### config.mk
export PLATFORM = asap7
export DESIGN_NAME = alu_seq_flat
export DESIGN_NICKNAME = d
export VERILOG_FILES = /design/src/rtl/alu_seq_if.sv /design/src/rtl/alu_seq.sv /design/src/flat_wrapper.sv
export SDC_FILE = /design/constraint.sdc
export NUM_CORES = 1
export LEC_CHECK = 0
export ABC_AREA = 1
export BUFFER_PORTS_ARGS = -buffer_cell BUFx2_ASAP7_75t_R
export CAP_MARGIN = 0
export CORE_MARGIN = 2.5
export CORE_UTILIZATION = 40
export CORNER = TC
export DETAILED_ROUTE_END_ITERATION = 7
export GPL_ROUTABILITY_DRIVEN = 0
export SETUP_SLACK_MARGIN = 10.0
export SYNTH_ARGS = -nofsm -noshare
export SYNTH_HDL_FRONTEND = slang
export SYNTH_SLANG_ARGS = --single-unit
export TNS_END_PERCENT = 20
### constraint.sdc
# times in ps, capacitances in fF
create_clock -name clk -period 985 [get_ports clk]
set_input_delay 147.75 -clock clk [delete_from_list [all_inputs] [get_ports clk]]
set_output_delay 147.75 -clock clk [all_outputs]
set_load 1 [all_outputs]
### src/rtl/alu_seq_if.sv
// Handshake and data bundle between the operand source, alu_seq and the
// result consumer.
interface alu_seq_if #(
    parameter int WIDTH = 8
);
    logic             in_valid;
    logic             in_ready;
    logic [WIDTH-1:0] a;
    logic [WIDTH-1:0] b;
    logic [3:0]       func_sel;
    logic             out_valid;
    logic             out_ready;
    logic [WIDTH-1:0] r;
    logic [WIDTH-1:0] r_hi;
    logic             ov_sgn;
    logic             zero;

    // Operand source and result consumer side.
    modport master (
        output in_valid, a, b, func_sel, out_ready,
        input  in_ready, out_valid, r, r_hi, ov_sgn, zero
    );

    // ALU side.
    modport slave (
        input  in_valid, a, b, func_sel, out_ready,
        output in_ready, out_valid, r, r_hi, ov_sgn, zero
    );
endinterface

### src/rtl/alu_seq.sv
// Registered WIDTH-bit ALU with valid/ready handshakes on both sides.
// Single-cycle ops complete at the accept edge; unsigned multiply runs as a
// WIDTH-step shift-add sequence and stalls the input while busy.
module alu_seq #(
    parameter int WIDTH = 8
) (
    input  logic       clk,
    input  logic       rst,
    alu_seq_if.slave   bus
);
    localparam int SW = $clog2(WIDTH);
    localparam int CW = $clog2(WIDTH);
    localparam logic [CW-1:0] CNT_LAST = CW'(WIDTH - 1);

    typedef enum logic {
        IDLE,
        MUL
    } state_t;

    state_t state, next_state;

    logic               out_valid_q;
    logic [WIDTH-1:0]   r_q;
    logic [WIDTH-1:0]   r_hi_q;
    logic               ov_q;
    logic               zero_q;

    // Multiplier: acc holds {partial high half, remaining multiplier bits}.
    logic [WIDTH-1:0]   mcand;
    logic [2*WIDTH-1:0] acc;
    logic [CW-1:0]      cnt;

    logic               in_ready_i;
    logic               accept;
    logic               consume;
    logic               mul_op;

    logic [WIDTH:0]     sum;
    logic [SW-1:0]      rot_n;
    logic [2*WIDTH-1:0] rot_buf;
    logic [WIDTH-1:0]   op_r;
    logic               op_ov;

    logic [WIDTH:0]     hi_sum;
    logic [2*WIDTH-1:0] acc_step;

    assign in_ready_i = !rst && (state == IDLE) && (!out_valid_q || bus.out_ready);
    assign accept     = bus.in_valid && in_ready_i;
    assign consume    = out_valid_q && bus.out_ready;
    assign mul_op     = (bus.func_sel == 4'b1000);
    assign rot_n      = SW'(32'(bus.b[SW-1:0]) % WIDTH);

    assign bus.in_ready  = in_ready_i;
    assign bus.out_valid = out_valid_q;
    assign bus.r         = r_q;
    assign bus.r_hi      = r_hi_q;
    assign bus.ov_sgn    = ov_q;
    assign bus.zero      = zero_q;

    // Single-cycle operation result and flag.
    always_comb begin
        op_r    = '0;
        op_ov   = 1'b0;
        rot_buf = '0;
        sum     = {1'b0, bus.a} + {1'b0, bus.b};
        case (bus.func_sel[2:0])
            3'b000: begin
                op_r  = sum[WIDTH-1:0];
                op_ov = sum[WIDTH];
            end
            3'b001: begin
                op_r  = bus.a - bus.b;
                op_ov = (bus.a < bus.b);
            end
            3'b010: begin
                op_r[0] = (bus.a == bus.b);
                op_r[1] = (bus.a > bus.b);
                op_ov   = (bus.a < bus.b);
            end
            3'b011: op_r = ~bus.a + WIDTH'(1);
            3'b100: op_r = bus.a & bus.b;
            3'b101: op_r = bus.a | bus.b;
            3'b110: op_r = bus.a ^ bus.b;
            3'b111: begin
                // Rotation via a doubled operand: shifting {a,a} wraps bits around.
                if (bus.func_sel[3]) begin
                    rot_buf = {bus.a, bus.a} >> rot_n;
                    op_r    = rot_buf[WIDTH-1:0];
                end else begin
                    rot_buf = {bus.a, bus.a} << rot_n;
                    op_r    = rot_buf[2*WIDTH-1:WIDTH];
                end
            end
            default: op_r = '0;
        endcase
    end

    // One shift-add step: conditionally add multiplicand to the high half, shift right.
    always_comb begin
        hi_sum   = {1'b0, acc[2*WIDTH-1:WIDTH]} + (acc[0] ? {1'b0, mcand} : '0);
        acc_step = {hi_sum, acc[WIDTH-1:1]};
    end

    // Next-state logic: leave IDLE only on an accepted multiply.
    always_comb begin
        next_state = state;
        case (state)
            IDLE:    if (accept && mul_op) next_state = MUL;
            MUL:     if (cnt == CNT_LAST) next_state = IDLE;
            default: next_state = IDLE;
        endcase
    end

    // State register.
    always_ff @(posedge clk) begin
        if (rst) state <= IDLE;
        else     state <= next_state;
    end

    // Result registers, output valid and multiplier datapath.
    always_ff @(posedge clk) begin
        if (rst) begin
            out_valid_q <= 1'b0;
            r_q         <= '0;
            r_hi_q      <= '0;
            ov_q        <= 1'b0;
            zero_q      <= 1'b0;
            mcand       <= '0;
            acc         <= '0;
            cnt         <= '0;
        end else if (state == IDLE) begin
            if (accept) begin
                if (mul_op) begin
                    mcand       <= bus.a;
                    acc         <= {{WIDTH{1'b0}}, bus.b};
                    cnt         <= '0;
                    out_valid_q <= 1'b0;
                end else begin
                    r_q         <= op_r;
                    r_hi_q      <= '0;
                    ov_q        <= op_ov;
                    zero_q      <= (op_r == '0);
                    out_valid_q <= 1'b1;
                end
            end else if (consume) begin
                out_valid_q <= 1'b0;
            end
        end else begin
            acc <= acc_step;
            cnt <= cnt + CW'(1);
            // The final step's result is published directly so the product
            // appears exactly WIDTH edges after acceptance.
            if (cnt == CNT_LAST) begin
                r_q         <= acc_step[WIDTH-1:0];
                r_hi_q      <= acc_step[2*WIDTH-1:WIDTH];
                ov_q        <= (acc_step[2*WIDTH-1:WIDTH] != '0);
                zero_q      <= (acc_step == '0);
                out_valid_q <= 1'b1;
            end
        end
    end
endmodule

### src/flat_wrapper.sv
// flat-port wrapper written by rule: the top's interface ports become plain ports
module alu_seq_flat 
#(
    parameter int WIDTH = 8
)
  (clk, rst, bus_in_valid, bus_a, bus_b, bus_func_sel, bus_out_ready, bus_in_ready, bus_out_valid, bus_r, bus_r_hi, bus_ov_sgn, bus_zero);
  alu_seq_if #(.WIDTH(WIDTH)) bus_i ();
  input  logic clk;
  input  logic rst;
  input wire logic [$bits(bus_i.in_valid)-1:0] bus_in_valid;
  input wire logic [$bits(bus_i.a)-1:0] bus_a;
  input wire logic [$bits(bus_i.b)-1:0] bus_b;
  input wire logic [$bits(bus_i.func_sel)-1:0] bus_func_sel;
  input wire logic [$bits(bus_i.out_ready)-1:0] bus_out_ready;
  output wire logic [$bits(bus_i.in_ready)-1:0] bus_in_ready;
  output wire logic [$bits(bus_i.out_valid)-1:0] bus_out_valid;
  output wire logic [$bits(bus_i.r)-1:0] bus_r;
  output wire logic [$bits(bus_i.r_hi)-1:0] bus_r_hi;
  output wire logic [$bits(bus_i.ov_sgn)-1:0] bus_ov_sgn;
  output wire logic [$bits(bus_i.zero)-1:0] bus_zero;
  assign bus_i.in_valid = bus_in_valid;
  assign bus_i.a = bus_a;
  assign bus_i.b = bus_b;
  assign bus_i.func_sel = bus_func_sel;
  assign bus_i.out_ready = bus_out_ready;
  assign bus_in_ready = bus_i.in_ready;
  assign bus_out_valid = bus_i.out_valid;
  assign bus_r = bus_i.r;
  assign bus_r_hi = bus_i.r_hi;
  assign bus_ov_sgn = bus_i.ov_sgn;
  assign bus_zero = bus_i.zero;
  alu_seq #(.WIDTH(WIDTH)) u_core (.clk(clk), .rst(rst), .bus(bus_i));
endmodule
* Word-level counts from Yosys, hierarchy flattened *
Index checks and enable logic that the tools add are counted.

operators by class
  $add $sub $neg = 5
  $lt $le $gt $ge = 2
  eq/ne operators = 12
  shift operators = 2
  muxes and demuxes = 35
  bitwise gates (word level) = 5
  reduce and logical (&&, ||, !) cells = 20

operators by type and width
  kind                 number
  $mux 8               10
  $mux 16              3
  $pmux 6 s7           1
  $logic_not 16->1     1
  $pmux 2 s8           1
  $shl 16x3->16        1
  $shr 16x3->8         1
  $eq 3x3->1 const B   5
  $mux 1               15
  $add 8x8->9          1
  $add 8x9->9          1
  $mux 3               3
  $add 8x1->8 const B  1
  $and 8x8->8          1
  $eq 8x8->1           1
  $gt 8x8->1           1
  $logic_not 8->1      1
  $lt 8x8->1           1
  $not 8->8            1
  $or 8x8->8           1
  $reduce_bool 8->1    1
  $sub 8x8->8          1
  $xor 8x8->8          1
  $eq 3x2->1 const B   2
  other kinds (16)     25

storage, ports and cells
  register bits after elaboration = 47
  input port bits = 24
  output and inout bits = 20

* Logic depth before layout (Yosys ltp) *
Gate-level depths: netlist of run 1.

  depth in word-level cells = 7
  depth in mapped cells = 18
  gate-level depth less buffers = 17

* Worst setup path before layout of run 1 *
OpenSTA, ideal clock, no wires.

  kind = input to register
  start = in bus_b[0]
  end = reg u_core.r_q[7], in the netlist u_core.bus.r[7]
  arrival time = 484.9 ps
  data required time = 967.6 ps
  setup slack = 482.7 ps
  stages on the path = 15
  cells stage by stage = BUFx4f > NAND2x1 > INVx1 > FAx1 > INVx1 > FAx1 > INVx1 > NAND2x2 > AOI21x1 > AND2x2 > OR3x1 > AOI21x1 > NOR3x1 > NOR2x1 > OA21x2

between the ends
  longest elaborated chain between the ends = 6
  elaborated cells between the ends (all ways) = 9
  classes of those cells = 2 x add/sub; 2 x shift; 5 x mux

ends and longest elaborated chain
  element                                              RTL line            source
  from (decl)                                          flat_wrapper.sv:12  input wire logic [$bits(bus_i.b)-1:0] bus_b;
  branches (longest 2 deep; another with $sub 8x8->8)  --
  $pmux 6 s7 *                                         alu_seq.sv:66       case (bus.func_sel[2:0])
  $mux 8 *                                             alu_seq.sv:133      if (mul_op) begin
  $mux 8 *                                             alu_seq.sv:132      if (accept) begin
  $mux 8 *                                             alu_seq.sv:131      end else if (state == IDLE) begin
  to (signal assigned)                                 alu_seq.sv:139      r_q <= op_r;
  to (signal assigned)                                 alu_seq.sv:154      r_q <= acc_step[WIDTH-1:0];
  to (decl)                                            alu_seq.sv:23       logic [WIDTH-1:0] r_q;

Every way passes the cells marked *. The select of a mux whose other input is x is not followed.
A chain may end at the register's enable or synchronous reset.

* Worst setup path after layout of run 1 *
  start = in rst
  end = reg u_core.r_q[7], in the netlist u_core.bus.r[7]

between the ends
  longest elaborated chain between the ends = 6

ends and longest elaborated chain
  element                          RTL line           source
  from (decl)                      flat_wrapper.sv:9  input logic rst;
  $logic_not 1->1                  alu_seq.sv:47      assign in_ready_i = !rst && (state == IDLE) && (!out_valid_q || bus.out_ready);
  $logic_and 1x1->1 (2 in series)  alu_seq.sv:47
  $logic_and 1x1->1                alu_seq.sv:48      assign accept = bus.in_valid && in_ready_i;
  $reduce_bool 2->1 (no line)      --
  $reduce_and 3->1 (no line)       --

Several ways; a longest one is shown, not always the timed one.

==> run metrics, run 1 <==
hpwl dp 1.401 mm; Root Buffer BUFx4; worst-path maximum fanout 30; Switching Fraction 35.60%; # clock sinks 47; Initial Utilization 41.41%; Reg2Reg Depth 7; CTS Hold Bufs 0; minimum clock period 511.3 ps; post-CTS sizing 0; Ys Warns 1; power density over the cells 2014 nW/um^2; WHS Path Cells 1; Worst Skew 4.061 ps; first-pass GRT wire length 2.730 mm; NumNets Final 744; Total GRT Usage 5.732%; core area 186.6 um^2; Vias 5621; Die W 18.90 um; top-area cell type share of the netlist area 17.74%; Crit Path Class in -> reg; Layout area overhead 4.566%; Skew-Pair Late Insertion Delay 58 ps; DIE HEIGHT 18.90 um; register share of total power 37.0%; gr ovfl total 0; status completed; Critical Path Source rst; WP data arrival 557 ps; cell-internal power 104.8 uW; most frequent cell after synthesis NAND2x1; Max Clk Rate 1956 MHz; Final Max Slew Viols 0; synthesized area per cell 0.1101 um^2; Synth Net Count 731; design area 80.80 um^2; RSZ-0062 raised after global routing no; CTS tree done; TritonRoute pass-1 iters 4; Ports 44; CTS HTree Levels 2; Worst Setup End Kind flip-flop; hold slack final 53.27 ps; post-synthesis sequential area ratio 17.74%; count of final hold-check violations 0; Slew Limit Headroom 50.75%; WL final 1.725 mm; most frequent cells after synthesis NAND2x1 (94), AOI21x1 (92), INVx1 (91), NOR2x1 (71), AO21x1 (53); slew at the pin with the worst max-slew slack 157.6 ps; Setup TNS 0 ps; worst path required time 1031 ps; Leak 0.06655 uW; Reg-to-Reg Start u_core.state; count of cell types in the netlist 40; ANT cells 0; max-cap violations 0; Clock power frac 26.6%; cell taking the most area after synthesis DFFHQNx1; CTS Buffer Depth 2; setup repair bufs after CTS 0; critical hold path startpoint u_core.mcand[7]; CP startpoint kind primary input; FP Rows 50; part of the cycle the worst path needs 51.91%; number of nets with antenna violations after routing 0; Tightest Hold Check Type reg -> reg; Die Footprint 357.2 um^2; Post-synth top flop DFFHQNx1; DRT iter0 DRCs 85; # setup viols final 0; Post-DP Area 79.58 um^2; vias per inst 6.888; Syn Inst Count 702; clock slew at reported path FFs 28 ps; IO buf count 43; ys async rst share 0%; Cell Area, Synth 77.27 um^2; Synth Register Bits 47; largest net degree at the start of global routing 31; number of fill cells in the layout 963; number of global-route vias before repair 5238; peak supply drop 0.8823 mV; wire per inst 2.114 um; synth top area cells DFFHQNx1 (18%), AOI21x1 (14%), NAND2x1 (11%); share of post-route cells with drive strength above 1 22.49%; DRC 0; cts bufs inserted 5; NetSw 57.94 uW; combinational share of power 36.4%
## flip-flops by register name, summed over array words and instances, names as in the netlist
register              count
u_core.cnt                3
u_core.bus.r_hi           8
u_core.acc               16
u_core.state              1
u_core.bus.ov_sgn         1
u_core.bus.r              8
u_core.bus.zero           1
u_core.mcand              8
u_core.bus.out_valid      1
## placed cells by master (no fill, tap or decap), drive strengths merged, types with 4 or more instances in the layout
master	n
NAND3	13
AND2	18
AO21	53
OR3	6
AND3	16
NOR2	79
AOI21	92
NAND2	104
AO22	4
NOR3	8
AOI211	7
DFFHQN	47
BUF	52
FA	5
XOR2	9
OAI21	42
OA21	36
INV	106
## through the flow
step           total power [uW]  std cells  util (%)  setup slack (ps)
2_1_floorplan             114.6        702         -             482.7
3_3_place_gp              121.6        808     42.64             418.2
3_5_place_dp              122.1        808     42.64             416.2
4_1_cts                   163.2        816     43.30             476.1
5_1_grt                   167.6        816     43.30             455.8
6_report                  162.8        816     43.30             473.7
## power by group through the flow
stage / logic, uW / clock network (uW) / registers [uW]
final: 59.2 / 43.3 / 60.3
after global routing: 62.4 / 44.8 / 60.4
after CTS: 59.4 / 43.4 / 60.3
after detailed placement: 59.3 / 0 / 62.8
after global placement: 58.8 / 0 / 62.8
after floorplan: 52.1 / 0 / 62.5
## critical path, cell delays in order
cell	delay [ps]
BUFx2	71
INVx3	51
OA211x2	58
AND2x2	25
OA21x2	25
OA21x2	49
INVx2	62
AO21x1	28
OA21x2	20
## final cells by class
type / count / area, um^2 / area share [%]
well taps: 100 / 2.916 / 3.609
repair buffers: 44 / 3.222 / 3.988
clock buffers: 8 / 1.225 / 1.516
multi-input cells: 511 / 54.75 / 67.76
flip-flops and latches: 47 / 13.71 / 16.96
inverters: 106 / 4.986 / 6.171
## routing by layer
metal	global-route usage [%]	vias up	wire, um
M7	0	-	0
M6	0	0	0
M5	1.194	0	40
M4	1.444	18	149
M3	11.19	250	814
M2	13.83	3058	721
M1	-	2295	-
## final timing paths
path | slack [ps] | endpoint
hold reg to reg | 53 | u_core.mcand[7]
hold / removal | 53 | u_core.mcand[7]
setup reg to reg | 483 | u_core.bus.r_hi[2]
setup / recovery | 474 | u_core.bus.r[7]
## cells by family after synthesis
kind of cell             Yosys count  synth area share, %
AO/OA/AOI/OAI                    244                34.98
adder cells (fa/ha/maj)            6                1.491
XOR/XNOR                          12                2.509
AND/OR/NAND/NOR                  249                31.87
flip-flops                        47                17.74
buffers and inverters            144                11.42
No activity file was read; power rests on OpenSTA's default activity.
==> run 2, diff against run 1 <==
--- a/config.mk
+++ b/config.mk
@@ -5,7 +5,7 @@
 export SDC_FILE = /design/constraint.sdc
 export NUM_CORES = 1
 export LEC_CHECK = 0
-export ABC_AREA = 1
+export ABC_AREA = 0
 export BUFFER_PORTS_ARGS = -buffer_cell BUFx2_ASAP7_75t_R
 export CAP_MARGIN = 0
 export CORE_MARGIN = 2.5
==> constraint.sdc (replaced) <==
# times in ps, capacitances in fF
create_clock -name clk -period 480 [get_ports clk]
set_input_delay 72 -clock clk [delete_from_list [all_inputs] [get_ports clk]]
set_output_delay 72 -clock clk [all_outputs]
set_load 1 [all_outputs]
==> run 2 against run 1 <==
  * Power grew 75%
  * Sequential cell count is the same
  * Clock skew grew 0.17 ps
  * Sequential power grew 99%
  * First-iteration DRC count grew 59%
  * Cell count shrank 14%
==> run metrics, run 2 <==
Synth Net Count 609; Leak 0.06363 uW; Cell Area, Synth 67.35 um^2; worst path required time 538 ps; Skew-Pair Late Insertion Delay 59 ps; # setup viols final 0; CP max stage delay 61 ps; hold slack final 57.57 ps; commonest non-fill, non-tap cell in the layout INVx1; peak supply drop 1.407 mV; minimum clock period 456.6 ps; Worst Setup End Kind flip-flop; count of final hold-check violations 0; CTS tree done; vias per inst 7.846; top-area cell type share of the netlist area 20.35%; Final Max Slew Viols 0; M3 wire len 757 um; synth top area cells DFFHQNx1 (20%), OA211x2 (7.8%), OA21x2 (6.2%); Layout area overhead 7.469%; CTS Buffer Depth 2; worst-path maximum fanout 4; RSZ-0062 raised after global routing no; Switching Fraction 33.06%; post-synthesis sequential area ratio 20.35%; count of cell types in the netlist 41; hpwl dp 1.264 mm; Cell Chain, Critical Path OR3x1, INVx2, FAx1, INVx1, FAx1, OR2x2, MAJx2, OA21x2, AO221x1, OA211x2, XNOR2x2, AND4x1, AOI211x1, OA21x2; Ports 44; max-cap violations 0; Total GRT Usage 5.948%; gr ovfl total 0; NetSw 93.96 uW; Setup TNS 0 ps; WL final 1.638 mm; DIE HEIGHT 17.98 um; slew at the pin with the worst max-slew slack 130.0 ps; crit path max-delay cell type DFFHQNx1; # clock sinks 47; status completed; CTS Hold Bufs 0; WL M4 149 um; IO buf count 43; Die W 17.98 um; Vias 5508; power density over the cells 3926 nW/um^2; cell taking the most area after synthesis DFFHQNx1; most frequent cells in the layout INVx1 (55), OR3x1 (47), DFFHQNx1 (47); wire per inst 2.333 um; Buffers & Inverters on Critical Path 2; Worst Skew 4.232 ps; number of global-route vias before repair 4825; synthesized area per cell 0.1161 um^2; share of post-route cells with drive strength above 1 44.24%; Ys Warns 1; Tightest Hold Check Type reg -> reg; Crit Path Class reg -> reg; register share of total power 42.4%; Top reg by flops u_core.acc; ys async rst share 0%; Largest register FFs 16; DRT iter0 DRCs 135; combinational share of power 35.9%; FP Rows 47; Synth Register Bits 47; CTS HTree Levels 2; number of fill cells in the layout 831; WP data arrival 515 ps; CP startpoint kind flip-flop; most frequent cells after synthesis INVx1 (56), DFFHQNx1 (47), OR3x1 (47), OA211x2 (45), OA21x2 (41); setup repair bufs after CTS 0; Max Clk Rate 2190 MHz; wire length on M2 691 um; Syn Inst Count 580; Initial Utilization 41.12%; part of the cycle the worst path needs 95.13%; clock slew at reported path FFs 29 ps; DRC 0; Top delay family on crit path compound AO/OA/AOI/OAI gates; Multi-input gate area 47.56 um^2; Clock power frac 21.7%; first-pass GRT wire length 2.531 mm; NumNets Final 636; largest net degree at the start of global routing 32; cts bufs inserted 5; core area 163.8 um^2; ANT cells 0; most frequent cell after synthesis INVx1; Post-synth top flop DFFHQNx1; post-CTS sizing 0; Root Buffer BUFx4; Die Footprint 323.1 um^2; Slew Limit Headroom 59.38%; TritonRoute pass-1 iters 4; cell-internal power 190.1 uW; number of nets with antenna violations after routing 0; Register Area 13.71 um^2
## run 2: changes by cell type after synthesis, moves of 35 or more
cell and change:
AOI21x1 -85, INVx1 -35, NAND2x1 -56, NOR2x1 -45, OA211x2 +42, OAI21x1 -40
OR3x1 +41
## run 2: power by group through the flow
stage               registers [uW]  clock network (uW)  logic [uW]
floorplan                      125                   0        86.0
detailed placement             125                   0         101
global placement               125                   0         101
finish                         120                61.8         102
CTS                            120                62.2         102
global route                   121                66.4         107
## run 2: area by class of cell
class / count / share of cell area, %
Sequential cell: 47 / 18.94
Clock buffer: 6 / 0.8058
Timing Repair Buffer: 63 / 6.910
Inverter: 59 / 3.646
Tap cell: 94 / 3.787
Multi-Input combinational cell: 431 / 65.71
Clock inverter: 2 / 0.2015
## run 2: path summary, 6_finish.rpt
path | start | to | slack, ps | cells past startpoint
worst max-delay path | u_core.acc[8] | u_core.bus.ov_sgn | 23 | 14
worst min-delay path | u_core.bus.r[7] | u_core.bus.r[7] | 58 | 1
worst max register to register | u_core.acc[8] | u_core.bus.ov_sgn | 23 | 14
worst min register to register | u_core.bus.r[7] | u_core.bus.r[7] | 58 | 1
## run 2: routing by layer
layer  global-route usage (%)  up-vias  share of wire [%]
M7                          0        -                  0
M5                      1.108        0                2.4
M2                      15.08     3058                 42
M4                      1.346       34                9.1
M1                          -     2108                  -
M6                          0        0                  0
M3                      11.20      308                 46
## run 2: kinds of logic after synthesis
kind of cell | Yosys count | share of synthesized area (%)
AO/OA/AOI/OAI | 188 | 33.60
buffers and inverters | 102 | 9.028
flip-flops | 47 | 20.35
adder cells (fa/ha/maj) | 19 | 4.243
AND/OR/NAND/NOR | 198 | 26.59
XOR/XNOR | 26 | 6.192
## run 2: worst reg2reg max path, stage delays in order, from the launching register on
cell and delay [ps]:
DFFHQNx1 61, OR3x1 36, INVx2 14, FAx1 22
INVx1 20, FAx1 32, OR2x2 32, MAJx2 27
OA21x2 27, AO221x1 29, OA211x2 36, XNOR2x2 33
AND4x1 38, AOI211x1 22, OA21x2 28
## run 2: metrics by stage
| stage | setup WS (ps) | instances | utilization [%] | total power, uW | cell area [um^2] |
|---|---|---|---|---|---|
| finish | 23.36 | 702 | 44.19 | 284.2 | 72.38 |
| global route | 9.510 | 702 | 44.19 | 293.5 | 72.38 |
| CTS | 20.17 | 700 | 44.08 | 284.3 | 72.20 |
| detailed placement | 6.874 | 692 | 43.64 | 226.9 | 71.47 |
| global placement | 10.03 | 692 | 43.64 | 226.6 | 71.47 |
| floorplan | -0.08504 | 580 | - | 211.1 | 67.45 |
